--- src/rtl/vib_pkg.sv ---
// Shared constants for the vector input buffer: FSM encodings and width helpers.
// Latency: none (compile-time only).
// Backpressure: not applicable.
package vib_pkg;

    localparam logic [1:0] ST_FILL   = 2'd0;
    localparam logic [1:0] ST_FULL   = 2'd1;
    localparam logic [1:0] ST_STREAM = 2'd2;

    // Ceiling log2; clog2(1) = 0.
    function automatic int clog2(input int n);
        int r;
        int v;
        r = 0;
        v = n - 1;
        while (v > 0) begin
            r = r + 1;
            v = v >> 1;
        end
        return r;
    endfunction

    // Index width that is never zero, so single-entry selectors still get a bit.
    function automatic int idx_width(input int n);
        return (clog2(n) < 1) ? 1 : clog2(n);
    endfunction

endpackage

--- src/rtl/vector_input_buffer_bank.sv ---
// One operand vector: DEPTH x DATA_W storage, fill pointer and done flag.
// Latency: write lands on the next edge; read port is combinational.
// Backpressure: none; the parent only issues writes the vector can take.
module vector_bank #(
    parameter int DATA_W = 8,
    parameter int DEPTH  = 8,
    parameter int IDX_W  = 3
) (
    input  logic              clk,
    input  logic              rst_n,
    input  logic              clr,
    input  logic              wr,
    input  logic [DATA_W-1:0] wr_data,
    input  logic [IDX_W-1:0]  rd_addr,
    output logic [DATA_W-1:0] rd_data,
    output logic              done
);

    localparam logic [IDX_W-1:0] LAST_IDX = IDX_W'(DEPTH - 1);

    logic [DATA_W-1:0] mem [DEPTH];
    logic [IDX_W-1:0]  wptr;

    // Fill pointer and done flag; the pointer parks on the last slot instead of wrapping.
    always_ff @(posedge clk or negedge rst_n) begin
        if (!rst_n) begin
            wptr <= '0;
            done <= 1'b0;
        end else if (clr) begin
            wptr <= '0;
            done <= 1'b0;
        end else if (wr) begin
            if (wptr == LAST_IDX) begin
                done <= 1'b1;
            end else begin
                wptr <= wptr + IDX_W'(1);
            end
        end
    end

    // Storage carries no reset: it is only ever presented after being written.
    always_ff @(posedge clk) begin
        if (wr) begin
            mem[wptr] <= wr_data;
        end
    end

    assign rd_data = mem[rd_addr];

endmodule

--- src/rtl/vector_input_buffer.sv ---
// Collects NUM_VEC byte-serial operand vectors, then streams them lane-parallel.
// Latency: first element registered one cycle after RD_START is taken in FULL.
// Backpressure: valid/ready on the read port; outputs freeze while not ready.
module vector_input_buffer
    import vib_pkg::*;
#(
    parameter int DATA_W        = 8,
    parameter int DEPTH         = 8,
    parameter int NUM_VEC       = 2,
    parameter int CLEAR_ON_READ = 0
) (
    input  logic                              clk,
    input  logic                              rst_n,
    input  logic                              clr,
    input  logic                              wr_en,
    input  logic [idx_width(NUM_VEC)-1:0]     wr_sel,
    input  logic [DATA_W-1:0]                 wr_data,
    output logic                              wr_err,
    output logic [NUM_VEC-1:0]                done,
    input  logic                              rd_start,
    output logic                              rd_valid,
    input  logic                              rd_ready,
    output logic [NUM_VEC*DATA_W-1:0]         rd_data,
    output logic [idx_width(DEPTH)-1:0]       rd_idx,
    output logic                              rd_last
);

    localparam int SEL_W = idx_width(NUM_VEC);
    localparam int IDX_W = idx_width(DEPTH);
    localparam logic [IDX_W-1:0] PRE_LAST = IDX_W'(DEPTH - 2);

    logic [1:0]                state;
    logic [NUM_VEC-1:0]        wr_hit;
    logic [NUM_VEC*DATA_W-1:0] bank_dat;
    logic [IDX_W-1:0]          rd_addr;
    logic                      wr_drop;
    logic                      start;
    logic                      adv;
    logic                      fin;
    logic                      bank_clr;

    // A write is taken only by an in-range, not-yet-full vector outside STREAM.
    always_comb begin
        wr_hit = '0;
        for (int v = 0; v < NUM_VEC; v++) begin
            wr_hit[v] = wr_en && !clr && (state != ST_STREAM) &&
                        (wr_sel == SEL_W'(v)) && !done[v];
        end
    end

    assign wr_drop  = wr_en && !clr && (wr_hit == '0);
    assign start    = (state == ST_FULL) && rd_start && !clr;
    assign adv      = rd_valid && rd_ready && !clr;
    assign fin      = adv && rd_last;
    assign bank_clr = clr || (fin && (CLEAR_ON_READ != 0));
    // Banks are addressed with the index that will be presented after this edge.
    assign rd_addr  = start ? '0 : (rd_idx + IDX_W'(1));

    for (genvar v = 0; v < NUM_VEC; v++) begin : g_bank
        vector_bank #(
            .DATA_W (DATA_W),
            .DEPTH  (DEPTH),
            .IDX_W  (IDX_W)
        ) u_bank (
            .clk     (clk),
            .rst_n   (rst_n),
            .clr     (bank_clr),
            .wr      (wr_hit[v]),
            .wr_data (wr_data),
            .rd_addr (rd_addr),
            .rd_data (bank_dat[v*DATA_W +: DATA_W]),
            .done    (done[v])
        );
    end

    // Phase control: fill until every vector is done, wait for a start, stream once.
    always_ff @(posedge clk or negedge rst_n) begin
        if (!rst_n) begin
            state <= ST_FILL;
        end else if (clr) begin
            state <= ST_FILL;
        end else begin
            case (state)
                ST_FILL:   if (&done) state <= ST_FULL;
                ST_FULL:   if (rd_start) state <= ST_STREAM;
                ST_STREAM: if (fin) state <= (CLEAR_ON_READ != 0) ? ST_FILL : ST_FULL;
                default:   state <= ST_FILL;
            endcase
        end
    end

    // Dropped-write flag, one cycle after the offending strobe.
    always_ff @(posedge clk or negedge rst_n) begin
        if (!rst_n) begin
            wr_err <= 1'b0;
        end else begin
            wr_err <= wr_drop;
        end
    end

    // Read-side registers: load on start or accepted beat, hold under backpressure.
    always_ff @(posedge clk or negedge rst_n) begin
        if (!rst_n) begin
            rd_valid <= 1'b0;
            rd_idx   <= '0;
            rd_last  <= 1'b0;
            rd_data  <= '0;
        end else if (clr) begin
            rd_valid <= 1'b0;
            rd_idx   <= '0;
            rd_last  <= 1'b0;
            rd_data  <= '0;
        end else if (start) begin
            rd_valid <= 1'b1;
            rd_idx   <= '0;
            rd_last  <= 1'b0;
            rd_data  <= bank_dat;
        end else if (adv) begin
            if (rd_last) begin
                rd_valid <= 1'b0;
                rd_last  <= 1'b0;
                rd_idx   <= '0;
            end else begin
                rd_idx   <= rd_idx + IDX_W'(1);
                rd_last  <= (rd_idx == PRE_LAST);
                rd_data  <= bank_dat;
            end
        end
    end

endmodule

--- config.mk ---
export PLATFORM = ihp-sg13g2
export DESIGN_NAME = vector_input_buffer
export DESIGN_NICKNAME = d
export VERILOG_FILES = /design/src/rtl/vib_pkg.sv /design/src/rtl/vector_input_buffer_bank.sv /design/src/rtl/vector_input_buffer.sv
export SDC_FILE = /design/constraint.sdc
export NUM_CORES = 1
export LEC_CHECK = 0
export ABC_AREA = 1
export BUFFER_PORTS_ARGS = -buffer_cell sg13g2_buf_2
export CAP_MARGIN = 5
export CORE_MARGIN = 24
export CORE_UTILIZATION = 25
export CTS_CLUSTER_DIAMETER = 200
export CTS_CLUSTER_SIZE = 7
export DETAILED_ROUTE_END_ITERATION = 12
export PLACE_DENSITY = 0.5
export REMOVE_ABC_BUFFERS = 1
export SETUP_SLACK_MARGIN = 0.4
export SYNTH_ARGS = -nofsm -noshare
export SYNTH_HDL_FRONTEND = slang
export SYNTH_SLANG_ARGS = --single-unit
--- constraint.sdc ---
create_clock -name clk -period 3.75 [get_ports clk]
set_clock_uncertainty 0.1 [all_clocks]
set_input_delay 0.75 -clock clk [delete_from_list [all_inputs] [get_ports clk]]
set_output_delay 0.75 -clock clk [all_outputs]
set_load 0.005 [all_outputs]
==> metrics.txt, run 1 <==
Reg clk slew, reported paths 0.03 ns; count of TritonRoute iterations in the first routing pass 4; number of pins exceeding their max-slew limit in the final report 0; tapcell count 0; nets@finish 1194; share of power burned in combinational logic 0.114; leading cell types by total area after synthesis sg13g2_dfrbpq_1 54%, sg13g2_nand2_1 10%, sg13g2_o21ai_1 8.6%, sg13g2_nand3_1 4.5%, sg13g2_nand3b_1 4.2%; XOR/XNOR Fraction of Synth Area 0; Final Hold Fails 0; per-instance average area after synthesis 15.5 sq um; slew of the pin with the lowest slew margin between 0.3 and 0.4 ns; Max FO, Critical Path 8; violation count after the first detailed-route iteration 265; count leader, synth sg13g2_nand2_1; yosys synthesis warning count 1; type of origin of the critical path primary input; area of the core roughly 56000 sq um; worst slew margin relative to its limit 0.853; status finished with violations; number of gates resized after cts 0; utilization of the core after routing 0.307; Final Routed Wirelength 30.2 mm; main combinational cell family by area after synthesis simple AND/OR/NAND/NOR gates; grt total ovfl 0; Max Root-Sink Buffers 3; pwr/cell area between 200 and 300 nW/um^2; count of nets left with antenna violations after detail routing 0; routed via count 6528; class of the most critical setup path primary input to register; synthesized cell area about 14000 sq um; Yosys reg bits 160; TritonCTS clock tree built; Reg power frac 0.515; Leakage Power about 2500 nW; # DRC 0; num ports 39; global-route wire length before repair between 40 and 50 mm; unrepaired setup endpoints after global routing false; largest area contributor in the synthesized netlist sg13g2_dfrbpq_1; mux share of post-synthesis cell area 0; Initial Utilization 0.256; Main synth FF type sg13g2_dfrbpq_1; switching power as a share of total power 0.202; Clock Power Share 0.370; total number of placement rows 62; number of buffers created by CTS 49; clock sink count 160; cell count after synthesis 932; final critical path time including I/O delays and setup 2.23 ns; antenna cells 0; worst min-delay path class register to register; synthesis-to-layout area growth 19.8%; maximum number of pins on one net before global-route repair 17; crit path capture type register; setup TNS after final layout 0 ns; max-fanout violation count 1; share of the yosys chip area belonging to registers 0.544; layout cell share with drive strength beyond 1 0.0969; ratio of routed vias to standard cells about 5.5; per-cell routed wire length approximately 26 um; arrival time worst endpoint 2.38 ns; violations in the final reports max-fanout violations; post-synthesis compound-gate area fraction 0.114; Total Die Area 83000 sq um; routability cong. 0.447; post-CTS setup buffer count 0; reported net switching power about 1 mW; area share of the largest cell type after synthesis 0.544; initial antenna violation count 0; final critical-path share of the clock period 0.595; number of buffers inserted by port buffering 38; number of global-route vias before repair about 7000; clock root buffer sg13g2_buf_8; post-cts hold buffer count 0; internal power 3.99 mW; floorplan die width 288 um; Peak VDD IR 8870 uV; leading post-synthesis cells by instance count 202 x sg13g2_nand2_1, 160 x sg13g2_dfrbpq_1, 137 x sg13g2_o21ai_1; DIE HEIGHT ~290 um; post-detail-place hpwl approximately 23 mm; number of setup violations in the final report 0; level count of the clock H-tree 5; required time of the critical path 3.90 ns; max-capacitance violation count 0; upper clock frequency limit about 450 MHz; Tot GR Track Use 0.0482; clock insertion delay at the later pin of the skew report around 0.37 ns; number of distinct library cells after synthesis 25; post-synthesis share of cell area spent on and, or, nand and nor gates 0.274
## kinds of logic after synthesis
group | after synthesis
flops | 160
other cells | 1
compound gates | 180
buf+inv | 128
simple gates | 463
## metal layers
layer,wire length (um),vias up,global-route usage
Metal2,15900,2929,0.112
Metal4,245,0,0
Metal3,14100,55,0.0830
Metal1,-,3544,-
Metal5,0,-,0
## flip-flops by register name, indices dropped and copies added (netlist names)
register and count:
g_bank.u_bank.mem 128, rd_data 16, g_bank.u_bank.wptr 6, rd_idx 3
g_bank.u_bank.done 2, state 2, rd_last 1, rd_valid 1
wr_err 1
## critical path, cell delays in order
cell and delay (ns):
sg13g2_buf_2 0.09, sg13g2_nor2_2 0.05, sg13g2_nand3_1 0.25, sg13g2_nand2_1 0.30, sg13g2_buf_1 0.20, sg13g2_buf_1 0.20
sg13g2_buf_1 0.21, sg13g2_nor2_1 0.08, sg13g2_a21oi_1 0.08, sg13g2_nand2_1 0.07, sg13g2_nand3_1 0.05, sg13g2_nand2_1 0.06
## stage by stage
step	hold slack, ns	cells	instance area, sq um	total power [mW]	worst slack (ns)
floorplan	0.166	992	14700	2.96	-0.269
global placement	0.176	1128	15800	3.18	1.20
detailed placement	0.181	1128	15800	3.18	1.14
CTS	0.188	1177	17300	5.04	1.52
global route	0.196	1177	17300	5.20	1.27
finish	0.186	1177	17300	5.00	1.52
## path summary, 6_finish.rpt
kind	slack (ns)	end	startpoint	cells past startpoint
worst max-delay path	1.52	rd_data[8]	clr	12
worst min-delay path	0.19	g_bank[1].u_bank.mem[0][3]	g_bank[1].u_bank.mem[0][3]	2
worst max register to register	1.54	rd_data[8]	rd_idx[1]	13
worst min register to register	0.19	g_bank[1].u_bank.mem[0][3]	g_bank[1].u_bank.mem[0][3]	2
max in group asynchronous	2.22	rd_data[13]	rst_n	4
min in group asynchronous	0.50	rd_valid	rst_n	1
## power by group through the flow
stage               Sequential, mW  Combinational (mW)  Clock [mW]
floorplan                     2.57               0.383           0
global placement              2.60               0.576           0
detailed placement            2.60               0.577           0
CTS                           2.58               0.581        1.87
global route                  2.59               0.660        1.95
finish                        2.58               0.572        1.85
## cells in the final DEF (no fill, tap or decap)
cell	n
sg13g2_a21oi_1	42
sg13g2_a21oi_2	1
sg13g2_and3_2	1
sg13g2_buf_1	98
sg13g2_buf_16	16
sg13g2_buf_2	38
sg13g2_buf_8	33
sg13g2_dfrbpq_1	160
sg13g2_inv_1	59
sg13g2_inv_2	1
sg13g2_inv_8	1
sg13g2_nand2_1	202
sg13g2_nand2_2	15
sg13g2_nand2b_1	32
sg13g2_nand3_1	72
sg13g2_nand3b_1	48
sg13g2_nand4_1	2
sg13g2_nor2_1	62
sg13g2_nor2_2	7
sg13g2_nor2b_1	17
sg13g2_nor2b_2	1
sg13g2_nor3_1	3
sg13g2_nor4_1	1
sg13g2_o21ai_1	137
sg13g2_tiehi	128
## area by class of cell
| cell class | count | area (sq um) |
|---|---|---|
| Multi-Input combinational cell | 643 | 5590 |
| Tie cell | 128 | 929 |
| Sequential cell | 160 | 7840 |
| Inverter | 61 | 347 |
| Fill cell | 3813 | 39000 |
| Timing Repair Buffer | 136 | 1060 |
| Clock buffer | 49 | 1500 |
(Power assumes the default switching activity.)
==> run 2: changes to the inputs <==
clock period = 2.32 ns   (was 3.75 ns; I/O delays follow)
==> run 2 against run 1 <==
Compared with the run above:
- largest cell class unchanged
- flip-flop and latch count is the same
- non-clock buffer count is 10 higher
- final cell count up 0.85%
- power up 62%
- die area did not move
- the flow still finishes with violations (max-fanout violations)
- critical path depth decreased by 1
- register-to-register slack lost 0.92 ns
- critical path type is now register to register
- count of clock-buffer cells in the layout stayed put
- utilization increased by 0.21 points
- global-route usage up 0.12 points
- largest power group unchanged
==> metrics.txt, run 2 (synthesis gave the netlist of run 1 again) <==
post-cts hold buffer count 0 (unchanged); routed via count 6644 (+1.8%); worst min-delay path class primary input to register; share of power burned in combinational logic 0.118 (+0.004); crit path capture type register; ratio of routed vias to standard cells 5.60 (+0.92%); utilization of the core after routing 0.309 (+0.00206); max-fanout violation count 1 (unchanged); initial antenna violation count 0 (unchanged); type of origin of the critical path register; reported net switching power 1.65 mW (+64%); grt total ovfl 0 (unchanged); Most Used Layer, Global Route Metal2; Max Root-Sink Buffers 3 (unchanged); setup slack on the worst flop-to-flop path 0.62 ns (-0.92 ns); slew of the pin with the lowest slew margin 0.360 ns (-0.00918 ns); most used cells in the layout excluding fill and tap cells 201 x sg13g2_nand2_1, 160 x sg13g2_dfrbpq_1, 137 x sg13g2_o21ai_1, 128 x sg13g2_tiehi, 95 x sg13g2_buf_1; status finished with violations; Leakage Power 2490 nW (-0.39%); num ports 39 (unchanged); Final Routed Wirelength 31.0 mm (+2.5%); Final Hold Fails 0 (unchanged); # DRC 0 (unchanged); level count of the clock H-tree 5 (unchanged); Tot GR Track Use 0.0494 (+0.00123); number of global-route vias before repair 6921 (+0.57%); area of the core 56200 sq um (unchanged); clock insertion delay at the later pin of the skew report 0.37 ns (about the same); nets@finish 1204 (+0.84%); Reg power frac 0.514 (about the same); clock sink count 160 (unchanged); Initial Utilization 0.256 (unchanged); DIE HEIGHT 288 um (unchanged); number of setup violations in the final report 0 (unchanged); Peak VDD IR 9950 uV (+12%); commonest non-fill, non-tap cell in the layout sg13g2_nand2_1; routability cong. 0.451 (+0.78%); total number of placement rows 62 (unchanged); max-capacitance violation count 0 (unchanged); upper clock frequency limit approximately 590 MHz; pwr/cell area 467 nW/um^2 (+61%); class of the most critical setup path register to register; tapcell count 0 (unchanged); switching power as a share of total power 0.204 (+0.00163); Metal4 Track Usage GR 0.000253 (+0.000253); required time of the critical path 2.47 ns (-1.43 ns); violations in the final reports max-fanout violations; arrival time worst endpoint 1.85 ns (-0.53 ns); Metal2 track demand over resource 0.117 (+0.00450); fraction of Metal3 tracks used by global routing 0.0836 (+0.000604); maximum number of pins on one net before global-route repair 17 (unchanged); count of nets left with antenna violations after detail routing 0 (unchanged); number of pins exceeding their max-slew limit in the final report 0 (unchanged); register containing the most flip-flops in the final layout g_bank.u_bank.mem; Power Total 8.12 mW (+62%); worst slew margin relative to its limit 0.857 (+0.00366); flip-flop count of the largest register, all copies and words added 128 (unchanged); Max FO, Critical Path 8 (unchanged); floorplan die width 288 um (unchanged); TritonCTS clock tree built; post-detail-place hpwl 23.6 mm (+1.6%); layout cell share with drive strength beyond 1 0.108 (+0.0110); synthesis-to-layout area growth 20.6%; unrepaired setup endpoints after global routing false; clock root buffer sg13g2_buf_8; violation count after the first detailed-route iteration 319 (+20%); count of placed standard cells including taps 1136 (+0.71%); number of buffers inserted by port buffering 38 (unchanged); Clock Power Share 0.368 (-0.002); non-filler cells, final 1187 (+0.85%); Reg clk slew, reported paths 0.03 ns (about the same); post-route worst setup slack 0.622 ns (-0.898 ns); antenna cells 0 (unchanged); count of TritonRoute iterations in the first routing pass 4 (unchanged); biggest registers after layout g_bank.u_bank.mem: 128 flops, rd_data: 16 flops, g_bank.u_bank.wptr: 6 flops; final critical-path share of the clock period 0.732; per-cell routed wire length 26.1 um (+1.6%); global-route wire length before repair 47.3 mm (+1.9%); final critical path time including I/O delays and setup roughly 1.7 ns; internal power 6.47 mW (+62%); Worst Setup Slack post-DPL 0.257 ns (-0.885 ns); Total Die Area 83000 sq um (unchanged); number of buffers created by CTS 49 (unchanged)
-- run 2: final timing paths --
| path | from | end | depth (start not counted) |
|---|---|---|---|
| max in group asynchronous | rst_n | rd_data[2] | 3 |
| min in group asynchronous | rst_n | state[0] | 1 |
| setup / recovery | state[1] | rd_data[15] | 11 |
| setup reg to reg | state[1] | rd_data[15] | 11 |
| hold reg to reg | g_bank[1].u_bank.mem[6][1] | g_bank[1].u_bank.mem[6][1] | 2 |
| hold / removal | wr_data[2] | g_bank[1].u_bank.mem[3][2] | 3 |
-- run 2: layout make-up --
cell class	count	area, sq um
clock buffers	49	1500
fillers	3804	38900
inverters	61	347
multi-input cells	643	5590
flip-flops and latches	160	7840
tie cells	128	929
repair buffers	146	1170
-- run 2: metal layers --
layer	wire, um	vias to the layer above
Metal1	-	3549
Metal2	16000	3012
Metal3	14300	81
Metal4	724	2
Metal5	6	-
-- run 2: timing repair --
item / 4_1_cts / 5_1_grt
setup buffers: 0 / 2
hold endpoints to repair: 0 / 0
endpoints found under the setup margin: 0 / 3
resized for setup: 0 / 1
-- run 2: critical path, cell delays in order (launching register included) --
cell,delay [ns]
sg13g2_dfrbpq_1,0.24
sg13g2_nor2_2,0.06
sg13g2_nand3_1,0.05
sg13g2_buf_4,0.12
sg13g2_buf_1,0.18
sg13g2_buf_1,0.22
sg13g2_buf_1,0.19
sg13g2_nand3_1,0.11
sg13g2_a21oi_1,0.09
sg13g2_nand2_1,0.08
sg13g2_nand3_1,0.06
sg13g2_nand2_1,0.06
-- run 2: metrics by stage --
| stage | hold WS (ns) | setup TNS, ns | area (sq um) |
|---|---|---|---|
| 4_1_cts | 0.135 | 0 | 17400 |
| 3_3_place_gp | 0.175 | 0 | 15800 |
| 5_1_grt | 0.138 | 0 | 17400 |
| 2_1_floorplan | 0.166 | -26.77 | 14700 |
| 3_5_place_dp | 0.179 | 0 | 15800 |
| 6_report | 0.168 | 0 | 17400 |
-- run 2: power by group through the flow --
stage	clock network, mW	registers [mW]	logic [mW]
detailed placement	0	4.21	0.965
floorplan	0	4.16	0.619
CTS	3.03	4.18	0.972
global route	3.15	4.20	1.11
global placement	0	4.22	0.966
finish	2.99	4.18	0.959
